--- src/rtl/pixel_clip_fifo_pkg.sv ---
// Shared screen geometry, pixel payload and clipping helper for the pixel path.
package pixel_clip_fifo_pkg;

  localparam int unsigned SCREEN_W = 160;
  localparam int unsigned SCREEN_H = 120;
  localparam int unsigned COLOUR_W = 3;
  localparam int unsigned X_W      = 8;
  localparam int unsigned Y_W      = 7;

  typedef struct packed {
    logic [X_W-1:0]      x;
    logic [Y_W-1:0]      y;
    logic [COLOUR_W-1:0] colour;
  } pixel_t;

  // True when a signed drawer coordinate lies inside a w x h frame.
  function automatic logic on_screen(input logic signed [8:0] x,
                                     input logic signed [7:0] y,
                                     input int unsigned       w,
                                     input int unsigned       h);
    int xs;
    int ys;
    int ws;
    int hs;
    xs = int'(x);
    ys = int'(y);
    ws = int'(w);
    hs = int'(h);
    return (xs >= 0) && (xs < ws) && (ys >= 0) && (ys < hs);
  endfunction

endpackage

--- src/rtl/pixel_fifo_mem.sv ---
// Pixel storage: DEPTH-entry register array, one write port, one async read port.
module pixel_fifo_mem #(
  parameter int unsigned DEPTH = 16,
  parameter int unsigned WIDTH = 18,
  parameter int unsigned PTR_W = $clog2(DEPTH)
) (
  input  logic             clk,
  input  logic             we,
  input  logic [PTR_W-1:0] waddr,
  input  logic [WIDTH-1:0] wdata,
  input  logic [PTR_W-1:0] raddr,
  output logic [WIDTH-1:0] rdata
);

  logic [WIDTH-1:0] mem [DEPTH];

  // Write port; contents need no reset since level gates every read.
  always_ff @(posedge clk) begin
    if (we) mem[waddr] <= wdata;
  end

  assign rdata = mem[raddr];

endmodule

--- src/rtl/pixel_clip_fifo.sv ---
// Clips drawer pixels to the visible frame and buffers on-screen ones for the VGA adapter.
module pixel_clip_fifo #(
  parameter int unsigned DEPTH    = 16,
  parameter int unsigned SCREEN_W = pixel_clip_fifo_pkg::SCREEN_W,
  parameter int unsigned SCREEN_H = pixel_clip_fifo_pkg::SCREEN_H,
  parameter int unsigned COLOUR_W = pixel_clip_fifo_pkg::COLOUR_W
) (
  input  logic                      clk,
  input  logic                      rst_n,
  input  logic signed [8:0]         in_x,
  input  logic signed [7:0]         in_y,
  input  logic [COLOUR_W-1:0]       in_colour,
  input  logic                      in_plot,
  output logic                      in_ready,
  input  logic                      flush,
  output logic [7:0]                vga_x,
  output logic [6:0]                vga_y,
  output logic [COLOUR_W-1:0]       vga_colour,
  output logic                      vga_plot,
  input  logic                      vga_ready,
  output logic [$clog2(DEPTH):0]    level,
  output logic [15:0]               clip_count,
  output logic                      empty
);

  import pixel_clip_fifo_pkg::*;

  localparam int unsigned PTR_W = $clog2(DEPTH);
  localparam int unsigned LVL_W = PTR_W + 1;
  localparam int unsigned PIX_W = 8 + 7 + COLOUR_W;

  logic [PTR_W-1:0] wr_ptr;
  logic [PTR_W-1:0] rd_ptr;
  logic [PIX_W-1:0] wr_data;
  logic [PIX_W-1:0] rd_data;
  logic [PIX_W-1:0] hold_data;
  logic             accept;
  logic             visible;
  logic             push;
  logic             pop;

  // Handshake decode; full/empty come only from the registered level.
  assign in_ready = (level != LVL_W'(DEPTH)) && !flush;
  assign accept   = in_plot && in_ready;
  assign visible  = on_screen(in_x, in_y, SCREEN_W, SCREEN_H);
  assign push     = accept && visible;
  assign empty    = (level == '0);
  assign vga_plot = !empty;
  assign pop      = vga_plot && vga_ready && !flush;
  assign wr_data  = {in_x[7:0], in_y[6:0], in_colour};

  // Head entry falls through; an empty FIFO keeps showing the last pixel sent.
  assign {vga_x, vga_y, vga_colour} = empty ? hold_data : rd_data;

  pixel_fifo_mem #(
    .DEPTH (DEPTH),
    .WIDTH (PIX_W),
    .PTR_W (PTR_W)
  ) u_mem (
    .clk   (clk),
    .we    (push),
    .waddr (wr_ptr),
    .wdata (wr_data),
    .raddr (rd_ptr),
    .rdata (rd_data)
  );

  // Pointers and occupancy; flush empties the buffer at the next edge.
  always_ff @(posedge clk or negedge rst_n) begin
    if (!rst_n) begin
      wr_ptr <= '0;
      rd_ptr <= '0;
      level  <= '0;
    end else if (flush) begin
      wr_ptr <= '0;
      rd_ptr <= '0;
      level  <= '0;
    end else begin
      if (push) wr_ptr <= wr_ptr + PTR_W'(1);
      if (pop)  rd_ptr <= rd_ptr + PTR_W'(1);
      case ({push, pop})
        2'b10:   level <= level + LVL_W'(1);
        2'b01:   level <= level - LVL_W'(1);
        default: level <= level;
      endcase
    end
  end

  // Last pixel handed to the adapter, shown while the FIFO is empty.
  always_ff @(posedge clk or negedge rst_n) begin
    if (!rst_n) begin
      hold_data <= '0;
    end else if (pop) begin
      hold_data <= rd_data;
    end
  end

  // Saturating count of accepted off-screen pixels; only reset clears it.
  always_ff @(posedge clk or negedge rst_n) begin
    if (!rst_n) begin
      clip_count <= '0;
    end else if (accept && !visible && (clip_count != 16'hFFFF)) begin
      clip_count <= clip_count + 16'd1;
    end
  end

endmodule

--- config.mk ---
export PLATFORM = asap7
export DESIGN_NAME = pixel_clip_fifo
export DESIGN_NICKNAME = d
export VERILOG_FILES = /design/src/rtl/pixel_clip_fifo_pkg.sv /design/src/rtl/pixel_fifo_mem.sv /design/src/rtl/pixel_clip_fifo.sv
export SDC_FILE = /design/constraint.sdc
export NUM_CORES = 1
export LEC_CHECK = 0
export ABC_AREA = 1
export BUFFER_PORTS_ARGS = -buffer_cell BUFx4_ASAP7_75t_R
export CORE_UTILIZATION = 37
export CORNER = BC
export DETAILED_ROUTE_END_ITERATION = 10
export HOLD_SLACK_MARGIN = 12.0
export SYNTH_ARGS = -nofsm -noshare
export SYNTH_HDL_FRONTEND = slang
export SYNTH_SLANG_ARGS = --single-unit
--- constraint.sdc ---
# times in ps, capacitances in fF
create_clock -name clk -period 850 [get_ports clk]
set_clock_uncertainty 20 [all_clocks]
set_input_delay 127.5 -clock clk [delete_from_list [all_inputs] [get_ports clk]]
set_output_delay 127.5 -clock clk [all_outputs]
set_load 10 [all_outputs]
After elaboration in Yosys (flattened, before gate mapping)
Memories as Yosys holds them, arrays and structs flattened. Index checks and enable logic that the tools add are counted.

Bits in registers: 47. Bits in latches: 0. Memory bits (writable): 288. ROM bits: 0. Input bits: 25. Output and inout bits: 42. Logic and storage cells: 45. Memories kept: 1.

Add/subtract/negate cells: 5. $mul: 0. Div/mod/pow operators: 0. $lt $le $gt $ge: 4. Equal/unequal tests: 4. Shift operators: 0. Multiplexer cells: 9. Bitwise operators: 0. Reductions and logical operators: 17.

Memory list: u_mem.mem (depth 16, bits a word 18, read ports 1, clocked after Yosys merged registers in 0, write ports 1, line pixel_fifo_mem.sv:15) `logic [WIDTH-1:0] mem [DEPTH];`.

Operators by type and width (number): $mux W18 (1); $add A16 B1 Y16 const B (1); $mux W4 (4); $ne A16 B16 Y1 const B (1); $logic_and A1 B1 Y1 (10); $pmux W5 S2 (1); $ge A9 B1 Y1 const B (1); $lt A9 B9 Y1 const B (1); $add A4 B1 Y4 const B (2); $ge A8 B1 Y1 const B (1); $lt A8 B8 Y1 const B (1); $add A5 B1 Y5 const B (1); $logic_not A5 Y1 (1); $mux W5 (1); $ne A5 B5 Y1 const B (1); $sub A5 B1 Y5 const B (1); $reduce_bool A2 Y1 (2); $logic_not A1 Y1 (3); $reduce_bool A3 Y1 (1); $eq A2 B1 Y1 const B (1); $eq A2 B2 Y1 const B (1); $mux W1 (2).

Logic depth before layout (Yosys ltp)
Gate-level depths: netlist of run 1.

Depth after elaboration: 8. Mapped depth: 13. Depth with buffers taken out: 12.

Modules after synthesis
Synthesis of run 1 repeated with hierarchy kept, for this count alone.

Cells, all modules: 1882. Area total of the unflattened synthesis: 254.436 µm².

By module, submodules not included: pixel_fifo_mem (instances 1, cells each 1568, area an instance 208.465 µm², seq. area each 83.981 µm²); pixel_clip_fifo (instances 1, cells each 314, area an instance 45.971 µm², seq. area each 17.817 µm²).

Worst setup path after synthesis of run 1
No wires, ideal clock.

Path type: input port to flip-flop. Start point: input flush. End point: register level[3]. Setup time: 15.7 ps. Arrival time: 358.8 ps. Required time: 814.3 ps. Setup slack: 455.5 ps. Cell stages on the path: 11. Buffers on the path: 2. Cells stage by stage: BUFx2 AOI21x1 NAND2x2 OAI21x1 BUFx2 FAx1 INVx1 FAx1 XNOR2x2 XOR2x2 OAI22x1.

Longest elaborated chain between the ends: 7. Elaborated cells between the ends (all ways): 10. Those cells by class: 2 x eq/ne; 2 x mux; 6 x reduce/logical.

RTL lines: start, declared (line pixel_clip_fifo.sv:15) `input logic flush,`; $logic_not A1 Y1 * (line pixel_clip_fifo.sv:43) `assign in_ready = (level != LVL_W'(DEPTH)) && !flush;`; $logic_and A1 B1 Y1 * (line pixel_clip_fifo.sv:43); net in_ready (line pixel_clip_fifo.sv:14) `output logic in_ready,`; $logic_and A1 B1 Y1 * (line pixel_clip_fifo.sv:44) `assign accept = in_plot && in_ready;`; $logic_and A1 B1 Y1 * (line pixel_clip_fifo.sv:46) `assign push = accept && visible;`; $eq A2 B1 Y1 or $eq A2 B2 Y1 (tied branches) (line pixel_clip_fifo.sv:81) `case ({push, pop})`; $pmux W5 S2 (line pixel_clip_fifo.sv:81); $mux W5 (line pixel_clip_fifo.sv:74) `end else if (flush) begin`; end signal, assigned (line pixel_clip_fifo.sv:82) `2'b10: level <= level + LVL_W'(1);`; end signal, assigned (line pixel_clip_fifo.sv:83) `2'b01: level <= level - LVL_W'(1);`; end signal, assigned (line pixel_clip_fifo.sv:84) `default: level <= level;`; end, declared (line pixel_clip_fifo.sv:21) `output logic [$clog2(DEPTH):0] level,`.

The timed path passes the listed nets; every way through them passes the cells marked *. A chain may end at the register's enable or synchronous reset.

Worst setup path after layout of run 1
Start point: register rd_ptr[1]. End point: output vga_colour[2].

Longest elaborated chain between the ends: 2.

RTL lines: start, declared (line pixel_clip_fifo.sv:33) `logic [PTR_W-1:0] rd_ptr;`; start signal, assigned (line pixel_clip_fifo.sv:80) `if (pop) rd_ptr <= rd_ptr + PTR_W'(1);`; $mem_v2 Z16 W18; $mux W18 (line pixel_clip_fifo.sv:53) `assign {vga_x, vga_y, vga_colour} = empty ? hold_data : rd_data;`; end, declared (line pixel_clip_fifo.sv:18) `output logic [COLOUR_W-1:0] vga_colour,`.

No other way between the ends.

==> results of run 1 <==
==> cell usage in the layout (no fill, tap or decap), types with 2 or more instances in the layout <==
cell	count
BUFx2	3
OA21x2	81
AND2x2	14
NAND2x2	23
OAI21x1	648
BUFx3	16
INVx1	358
NAND2x1	85
FAx1	2
OR4x1	4
AND3x1	9
TIEHIx1	47
AO221x1	27
OAI22x1	3
AO22x1	7
INVx2	6
XOR2x2	12
AND4x1	14
DFFASRHQNx1	47
NAND3x1	3
INVx3	4
BUFx16f	16
BUFx8	3
AOI221x1	29
NOR2x1	36
AOI21x1	31
BUFx4f	5
NOR3x1	2
NOR2x2	5
INVx4	4
AO21x1	88
BUFx4	66
OR3x1	2
DFFHQNx1	288
BUFx6f	5
==> power breakdown <==
group	switching, mW	total, mW	leakage (nW)	internal (mW)
sequential	0.0207	0.642	52.4	0.621
combinational	0.181	0.287	106	0.106
clock	0.212	0.444	7.09	0.232
==> final timing paths <==
path                       cells past startpoint     startpoint                to  slack, ps
max in group asynchronous                      1          rst_n     hold_data[13]        715
hold / removal                                 1  hold_data[12]     hold_data[12]         21
setup reg to reg                              11       level[2]  u_mem.mem[11][4]        412
setup / recovery                               8      rd_ptr[1]     vga_colour[2]        277
min in group asynchronous                      1          rst_n    clip_count[11]         45
hold reg to reg                                1  hold_data[12]     hold_data[12]         21
==> layer usage <==
layer	vias to the layer above	part of all wire (%)	track usage, %
M5	2	1.7	1.375
M1	6487	-	-
M3	866	52	20.80
M6	2	0	0
M2	10275	39	22.00
M4	85	7.3	1.168
M7	-	0.30	0.2361
==> cells by family (layout without fill, tap and decap cells) <==
group	count (synthesis)	count (layout)	synth area share, %
compound gates	916	916	41.19
other cells	1	47	0.01689
xor+xnor	13	13	0.8052
flops	335	335	39.31
fa+ha+maj	2	2	0.1577
buf+inv	522	488	11.03
simple gates	197	197	7.483
==> through the flow <==
step / setup slack (ps) / cell area (µm²) / hold WS [ps] / total power [mW]
after detailed placement: 362.8 / 264.9 / 20.46 / 0.9500
final: 277.1 / 272.2 / 20.79 / 1.373
after global placement: 365.3 / 264.9 / 20.20 / 0.9483
after floorplan: 455.5 / 261.0 / 19.08 / 0.8896
after CTS: 290.1 / 272.2 / 20.60 / 1.381
after global routing: 268.2 / 272.2 / 21.74 / 1.405
==> state kept, by name (all words and copies together), names as in the netlist <==
register / flops
wr_ptr: 4
level: 5
u_mem.mem: 288
hold_data: 18
clip_count: 16
rd_ptr: 4
==> area by class of cell <==
cell class,instances,area [µm²],share of cell area (%)
Tie cell,47,2.056,0.7551
Clock inverter,3,0.2333,0.08569
Clock buffer,29,7.130,2.619
Multi-Input combinational cell,1128,128.7,47.26
Timing Repair Buffer,87,8.865,3.256
Inverter,369,16.42,6.030
Tap cell,243,7.086,2.603
Sequential cell,335,101.8,37.39
==> critical path, delay by kind of cell, from the launching register on <==
kind	cells	cell delay, ps
DFF	1	87
AOI/OAI and AO/OA	3	53
buffers and inverters	2	68
and+or+nand+nor	3	120
==> results_dict.tcl, run 1 <==
set metrics [dict create \
    synth_cells 1986 \
    diodes 0 \
    coreArea_um2 691.6 \
    numPortBuffers 66 \
    tightest_slew_ps 227.3 \
    die_x_um 28.45 \
    path_cells "NOR2x2 -> BUFx6f -> AO221x1 -> OAI21x1 -> NOR2x1 -> OAI21x1 -> NAND2x1 -> BUFx4" \
    drc_errors 0 \
    slew_headroom_pct 28.96 \
    arrival_ps 425 \
    crit_fanout 50 \
    p_leak_nw 165.8 \
    grt_util_all_layers_pct 9.445 \
    cts_buffer_depth 3 \
    cp_common_cell "OAI21x1" \
    cts_tree "built" \
    cts_root_buf "BUFx8" \
    post_cts_resized 0 \
    ys_ff_latch 335 \
    die_h_um 28.45 \
    netlist.area_leader.share_pct 32.43 \
    fmax_mhz 1745 \
    syn_area_per_cell_um2 0.1304 \
    drtAntennaViolNets 0 \
    dp.cells 2209 \
    cts_setup_buffers 0 \
    end_kind "primary output" \
    synth_area_um2 258.9 \
    place_congestion 0.5687 \
    vias 17717 \
    dr.pass1.iters 4 \
    grt.overflow.total 0 \
    wl_m2_um 2471 \
    dieArea_um2 809.6 \
    cts_buffers 18 \
    hold_path.class "flop to flop" \
    async_reset_ff_share_pct 14.03 \
    grt_start_max_net_pins 75 \
    outcome "finished clean" \
    clock_latency_ps 70 \
    finalNonFillerCells 2241 \
    hold_viol 0 \
    io_pins 67 \
    htreeDepth 1 \
    wl_m3_um 3335 \
    synth_top_cell_by_area "DFFHQNx1" \
    ir_worst_vdd_mv 2.837 \
    fin_util_pct 39.37 \
    ys_seq_area_share_pct 39.31 \
    yosysWarningCount 1 \
    max_stage_delay_ps 94 \
    finalCritPeriodShare_pct 67.41 \
    grt_pass1_wl_um 9428 \
    crit_path_top_delay_cell "NOR2x2" \
    clkTransAtPathRegs_ps 15 \
    synth_most_common_cell "OAI21x1" \
    grt_pass1_vias 15482 \
    start_util_pct 37.44 \
    wl_m4_um 466 \
    routed_wl_um 6400 \
    synthFlopType "DFFHQNx1" \
    drt_iter0_drc 304 \
    synth.distinct_cells 35 \
    fin_setup_tns_ps 0 \
    holdBufCountCts 0 \
    viasPerCell 7.906 \
    rsz0062_at_grt "no" \
    hpwl_um 3791 \
    fillers 3346 \
    p_per_area_nw_per_um2 5045 \
    drive_above_1_share_pct 13.31 \
    std_cell_rows 97 \
    fin_nets 2013 \
    drv_slew 0 \
    syn_to_final_growth_pct 5.135 \
    crit_required_ps 703 \
    drv_cap 0 \
    finalCriticalPeriod_ps 572.9 \
    setup_viol 0 \
    clock_sinks 335 \
    routedWlPerCell_um 2.856 \
    start_kind "flop" \
    netlist_top_cells_count "648 x OAI21x1, 363 x INVx1, 288 x DFFHQNx1, 126 x BUFx2, 88 x AO21x1" \
    synthTopCellsByArea "DFFHQNx1 32%, OAI21x1 29%, DFFASRHQNx1 6.9%" \
    criticalPathCategory "flop to primary output" \
]
Note: power is estimated with default switching activity, not from simulation.
==> inputs of run 2 (changes only) <==
- clock period: 850 -> 555 ps (I/O delays scaled with it)
==> run 2 against run 1 <==
Compared with the run above:
- critical path depth up 1
- routed wire length fell by 0.34%
- design area grew 0.89%
- register-to-register slack worse by 220 ps
- cell count up 0.45%
- highest routed layer is now M6
==> results_dict.tcl, run 2 (synthesis gave the netlist of run 1 again) <==
set metrics [dict create \
    holdBufCountCts 1 \
    rr_worst_depth 11 \
    fin_nets 2023 \
    largest_reg_flops 288 \
    p_per_area_nw_per_um2 7958 \
    hold_path.class "flop to flop" \
    dieArea_um2 809.6 \
    clock_sinks 335 \
    cts_tree "built" \
    cts_buffer_depth 3 \
    path_cells "BUFx6f -> NOR2x2 -> BUFx6f -> AO22x1 -> OAI21x1 -> AOI21x1 -> OAI21x1 -> OAI21x1 -> BUFx4" \
    hpwl_um 3966 \
    dr.pass1.iters 4 \
    worstHoldStart "hold_data[3]" \
    arrival_ps 389 \
    viasPerCell 7.948 \
    cts_root_buf "BUFx8" \
    htreeDepth 1 \
    drtAntennaViolNets 0 \
    end_kind "primary output" \
    timing.rr.start "level[0]" \
    regArea_um2 101.8 \
    fillers 3251 \
    tightest_slew_ps 234.2 \
    fin_setup_tns_ps 0 \
    total_power_mw 2.186 \
    numPortBuffers 66 \
    grt_util_all_layers_pct 9.386 \
    drt_iter0_drc 293 \
    setup_slack_ps 63.11 \
    crit_fanout 75 \
    slew_headroom_pct 26.80 \
    io_pins 67 \
    rsz0062_at_grt "no" \
    ir_worst_vdd_mv 4.289 \
    syn_to_final_growth_pct 6.070 \
    criticalPathCategory "flop to primary output" \
    setup_viol 0 \
    finalCritPeriodShare_pct 88.63 \
    crit_path_top_delay_cell "NOR2x2" \
    grt_start_max_net_pins 76 \
    cts_setup_buffers 0 \
    r2r-end "u_mem.mem[14][15]" \
    hold_depth 1 \
    outcome "finished clean" \
    drive_above_1_share_pct 13.75 \
    max_stage_delay_ps 59 \
    grt_pass1_wl_um 9378 \
    largestRegisters "u_mem.mem x288, hold_data x18, clip_count x16" \
    multi_input_area_um2 128.7 \
    finalCriticalPeriod_ps 491.9 \
    vias 17891 \
    cp_common_cell "OAI21x1" \
    drc_errors 0 \
    grt.overflow.total 0 \
    die_x_um 28.45 \
    drv_cap 0 \
    r2r_setup_slack_ps 193 \
    diodes 0 \
    clkTransAtPathRegs_ps 15 \
    drv_slew 0 \
    crit_required_ps 452 \
    std_cell_rows 97 \
    start_util_pct 37.44 \
    clock_latency_ps 68 \
    start_kind "flop" \
    mostFrequentLayoutCells "648 x OAI21x1, 358 x INVx1, 288 x DFFHQNx1" \
    coreArea_um2 691.6 \
    place_congestion 0.5665 \
    worstHoldEndpoint "hold_data[3]" \
    die_h_um 28.45 \
    routed_wl_um 6378 \
    grt_pass1_vias 15595 \
    p_leak_nw 168.8 \
    hold_viol 0 \
    layout_commonest_cell "OAI21x1" \
    fin_util_pct 39.72 \
    regMostFlops "u_mem.mem" \
    cts_buffers 19 \
    post_cts_resized 0 \
    fmax_mhz 2033 \
    routedWlPerCell_um 2.833 \
    post-place-ws_ps 140.6 \
]
[run 2: cell count changes in the layout (fill, tap and decap cells not counted)]
cell          delta
BUFx4f           -4
CKINVDCx6p67     +1
INVx3            +1
BUFx8            +1
BUFx2            +1
BUFx6f           +5
BUFx3            +3
BUFx24           +3
INVx4            -1
[run 2: metrics by stage]
stage / instance area [µm²] / std cells / hold slack [ps]
5_1_grt: 274.7 / 2251 / 18.61
3_5_place_dp: 265.9 / 2217 / 20.57
6_report: 274.7 / 2251 / 20.69
2_1_floorplan: 261.0 / 2032 / 19.08
4_1_cts: 274.7 / 2251 / 15.99
3_3_place_gp: 265.9 / 2217 / 20.22
[run 2: worst max-delay path by stage]
stage                     cells after the start      start             to
after floorplan                              11      flush       level[3]
after global placement                        9  rd_ptr[0]       vga_x[1]
after detailed placement                      9  rd_ptr[0]       vga_x[1]
after CTS                                     9  rd_ptr[0]       vga_x[6]
after global routing                          9  rd_ptr[0]  vga_colour[2]
final                                         9  rd_ptr[0]       vga_x[3]
[run 2: worst max-delay path: cells and delay by family (launching register included)]
kind / cells / cell delay, ps
compound gates: 5 / 81
simple gates: 1 / 59
flops: 1 / 50
buf+inv: 3 / 104
[run 2: layer usage]
| metal | wire (µm) | GRT usage, % | vias up |
|---|---|---|---|
| M7 | 0 | 0 | - |
| M6 | 1 | 0 | 0 |
| M5 | 107 | 1.405 | 2 |
| M4 | 555 | 1.656 | 82 |
| M3 | 3166 | 19.69 | 946 |
| M2 | 2547 | 22.71 | 10354 |
| M1 | - | - | 6507 |
[run 2: area by class of cell]
cell class / instances / share of cell area (%)
Tie cell: 47 / 0.7485
Multi-Input combinational cell: 1128 / 46.84
Clock buffer: 29 / 2.967
Tap cell: 243 / 2.580
Timing Repair Buffer: 96 / 3.615
Inverter: 369 / 5.977
Sequential cell: 335 / 37.06
Clock inverter: 4 / 0.2070
[run 2: report_power, final]
part           switching (mW)  internal (mW)
sequential             0.0311          0.951
clock                   0.338          0.420
combinational           0.283          0.163
==> inputs of run 3 (changes only) <==
- CORE_UTILIZATION: 37 -> 25
==> run 3 against run 2 <==
Compared with the run above:
- maximum frequency is 2.4% lower
- design area is 0.23% higher
- die area is 44% higher
- hold slack worse by 3.1 ps
- sequential power hardly changed
- non-clock buffer count is 1 higher
- combinational power hardly changed
- routed wire length is 3.7% higher
- critical path depth is 1 lower
- utilization is 13 points lower
- critical path type unchanged
- largest cell class unchanged
- first-iteration DRC count is 9.6% higher
- global-route usage is 2.7 points lower
- highest routed layer is now M5
==> results_dict.tcl, run 3 (synthesis gave the netlist of run 1 again) <==
set metrics [dict create \
    fin_nets 2024 \
    grt_util_all_layers_pct 6.691 \
    r2r_setup_slack_ps 175 \
    post_cts_resized 0 \
    place_congestion 0.5445 \
    die_x_um 34.18 \
    criticalPathCategory "flop to primary output" \
    syn_to_final_growth_pct 6.312 \
    diodes 0 \
    regMostFlops "u_mem.mem" \
    numPortBuffers 66 \
    layout_commonest_cell "OAI21x1" \
    io_pins 67 \
    crit_required_ps 452 \
    top_usage_layer "M2" \
    max_stage_delay_ps 64 \
    fin_util_pct 26.89 \
    timing.rr.start "level[2]" \
    wl_m2_um 2746 \
    grt.overflow.total 0 \
    finalCritPeriodShare_pct 90.82 \
    crit_buf_inv 3 \
    fmax_mhz 1984 \
    cts_buffer_depth 3 \
    cts_setup_buffers 0 \
    wl_m3_um 3228 \
    finalCriticalPeriod_ps 504.1 \
    outcome "finished clean" \
    fillers 4406 \
    p_leak_nw 168.2 \
    setup_viol 0 \
    vias 17780 \
    viasPerCell 7.717 \
    crit_path_top_delay_cell "INVx1" \
    m4_usage_pct 1.055 \
    cts_buffers 19 \
    hold_viol 0 \
    start_util_pct 25.30 \
    hold_path.class "input pin to async pin" \
    dr.pass1.iters 4 \
    routed_wl_um 6611 \
    crit_fanout 16 \
    tightest_slew_ps 243.0 \
    drtAntennaViolNets 0 \
    wl_m4_um 553 \
    clkTransAtPathRegs_ps 15 \
    clock_latency_ps 69 \
    drt_iter0_drc 321 \
    drive_above_1_share_pct 13.70 \
    start_kind "flop" \
    htreeDepth 1 \
    clock_sinks 335 \
    m2_usage_pct 16.81 \
    path_cells "NAND2x2 -> NOR2x2 -> AND2x2 -> INVx1 -> BUFx3 -> OAI21x1 -> NAND2x1 -> BUFx4" \
    grt_pass1_vias 14965 \
    dieArea_um2 1168 \
    routedWlPerCell_um 2.869 \
    rsz0062_at_grt "no" \
    ir_worst_vdd_mv 4.276 \
    cpLargestDelayFamily "buffers and inverters" \
    drv_cap 0 \
    regArea_um2 101.8 \
    drc_errors 0 \
    die_h_um 34.18 \
    startpoint "level[2]" \
    slew_headroom_pct 24.07 \
    largest_reg_flops 288 \
    rr_worst_depth 11 \
    std_cell_rows 118 \
    end_kind "primary output" \
    p_per_area_nw_per_um2 7757 \
    fin_setup_tns_ps 0 \
    arrival_ps 401 \
    multi_input_area_um2 128.7 \
    cts_root_buf "BUFx8" \
    mostFrequentLayoutCells "648 x OAI21x1, 359 x INVx1, 288 x DFFHQNx1" \
    coreArea_um2 1024 \
    total_power_mw 2.135 \
    cts_tree "built" \
    use_m3_pct 13.77 \
    largestRegisters "u_mem.mem x288, hold_data x18, clip_count x16" \
    hpwl_um 3945 \
    grt_pass1_wl_um 9573 \
    r2r-end "u_mem.mem[0][16]" \
    grt_start_max_net_pins 76 \
    drv_slew 0 \
]
-- run 3: worst reg2reg max path, delay by kind of cell, from the launching register on --
| family | cells | stage delay (ps) |
|---|---|---|
| AO/OA/AOI/OAI | 2 | 45 |
| buffers and inverters | 2 | 49 |
| flip-flops | 1 | 63 |
| AND/OR/NAND/NOR | 7 | 195 |
-- run 3: worst max-delay path by stage --
stage	depth (start not counted)	slack [ps]	endpoint
3_3_place_gp	8	124	vga_x[0]
2_1_floorplan	11	205	level[3]
5_1_grt	8	40	vga_x[0]
6_report	8	51	vga_x[0]
4_1_cts	8	50	vga_x[0]
3_5_place_dp	8	125	vga_x[0]
-- run 3: cell type report --
class                      instances  share of cell area (%)
timing repair buffer              97                   3.660
clock buffer                      27                   2.638
inverter                         369                   5.964
tie                               47                  0.7468
clock inverter                     5                  0.1430
tap                              296                   3.135
multi-input combinational       1128                   46.73
sequential                       335                   36.98
-- run 3: metrics by stage --
step	area [µm²]	setup WS [ps]	hold WS [ps]	cells
after floorplan	261.0	204.7	19.08	2032
after global placement	267.6	124.3	20.20	2271
after detailed placement	267.6	125.1	20.54	2271
after CTS	275.3	49.53	17.44	2304
after global routing	275.3	39.55	16.45	2304
final	275.3	50.94	17.55	2304
-- run 3: timing repair --
item | CTS | global route
setup endpoints to repair | 0 | 0
hold buffers | 1 | 0
endpoints found under the hold margin | 17 | 0
-- run 3: layer usage --
metal  up-vias  share of wire, %
M2       10316                42
M3         884                49
M6           0                 0
M7           -                 0
M1        6508                 -
M4          72               8.4
M5           0               1.2
-- run 3: where the power goes --
group / switching (mW) / internal (mW)
clock: 0.336 / 0.371
combinational: 0.283 / 0.163
sequential: 0.0312 / 0.952
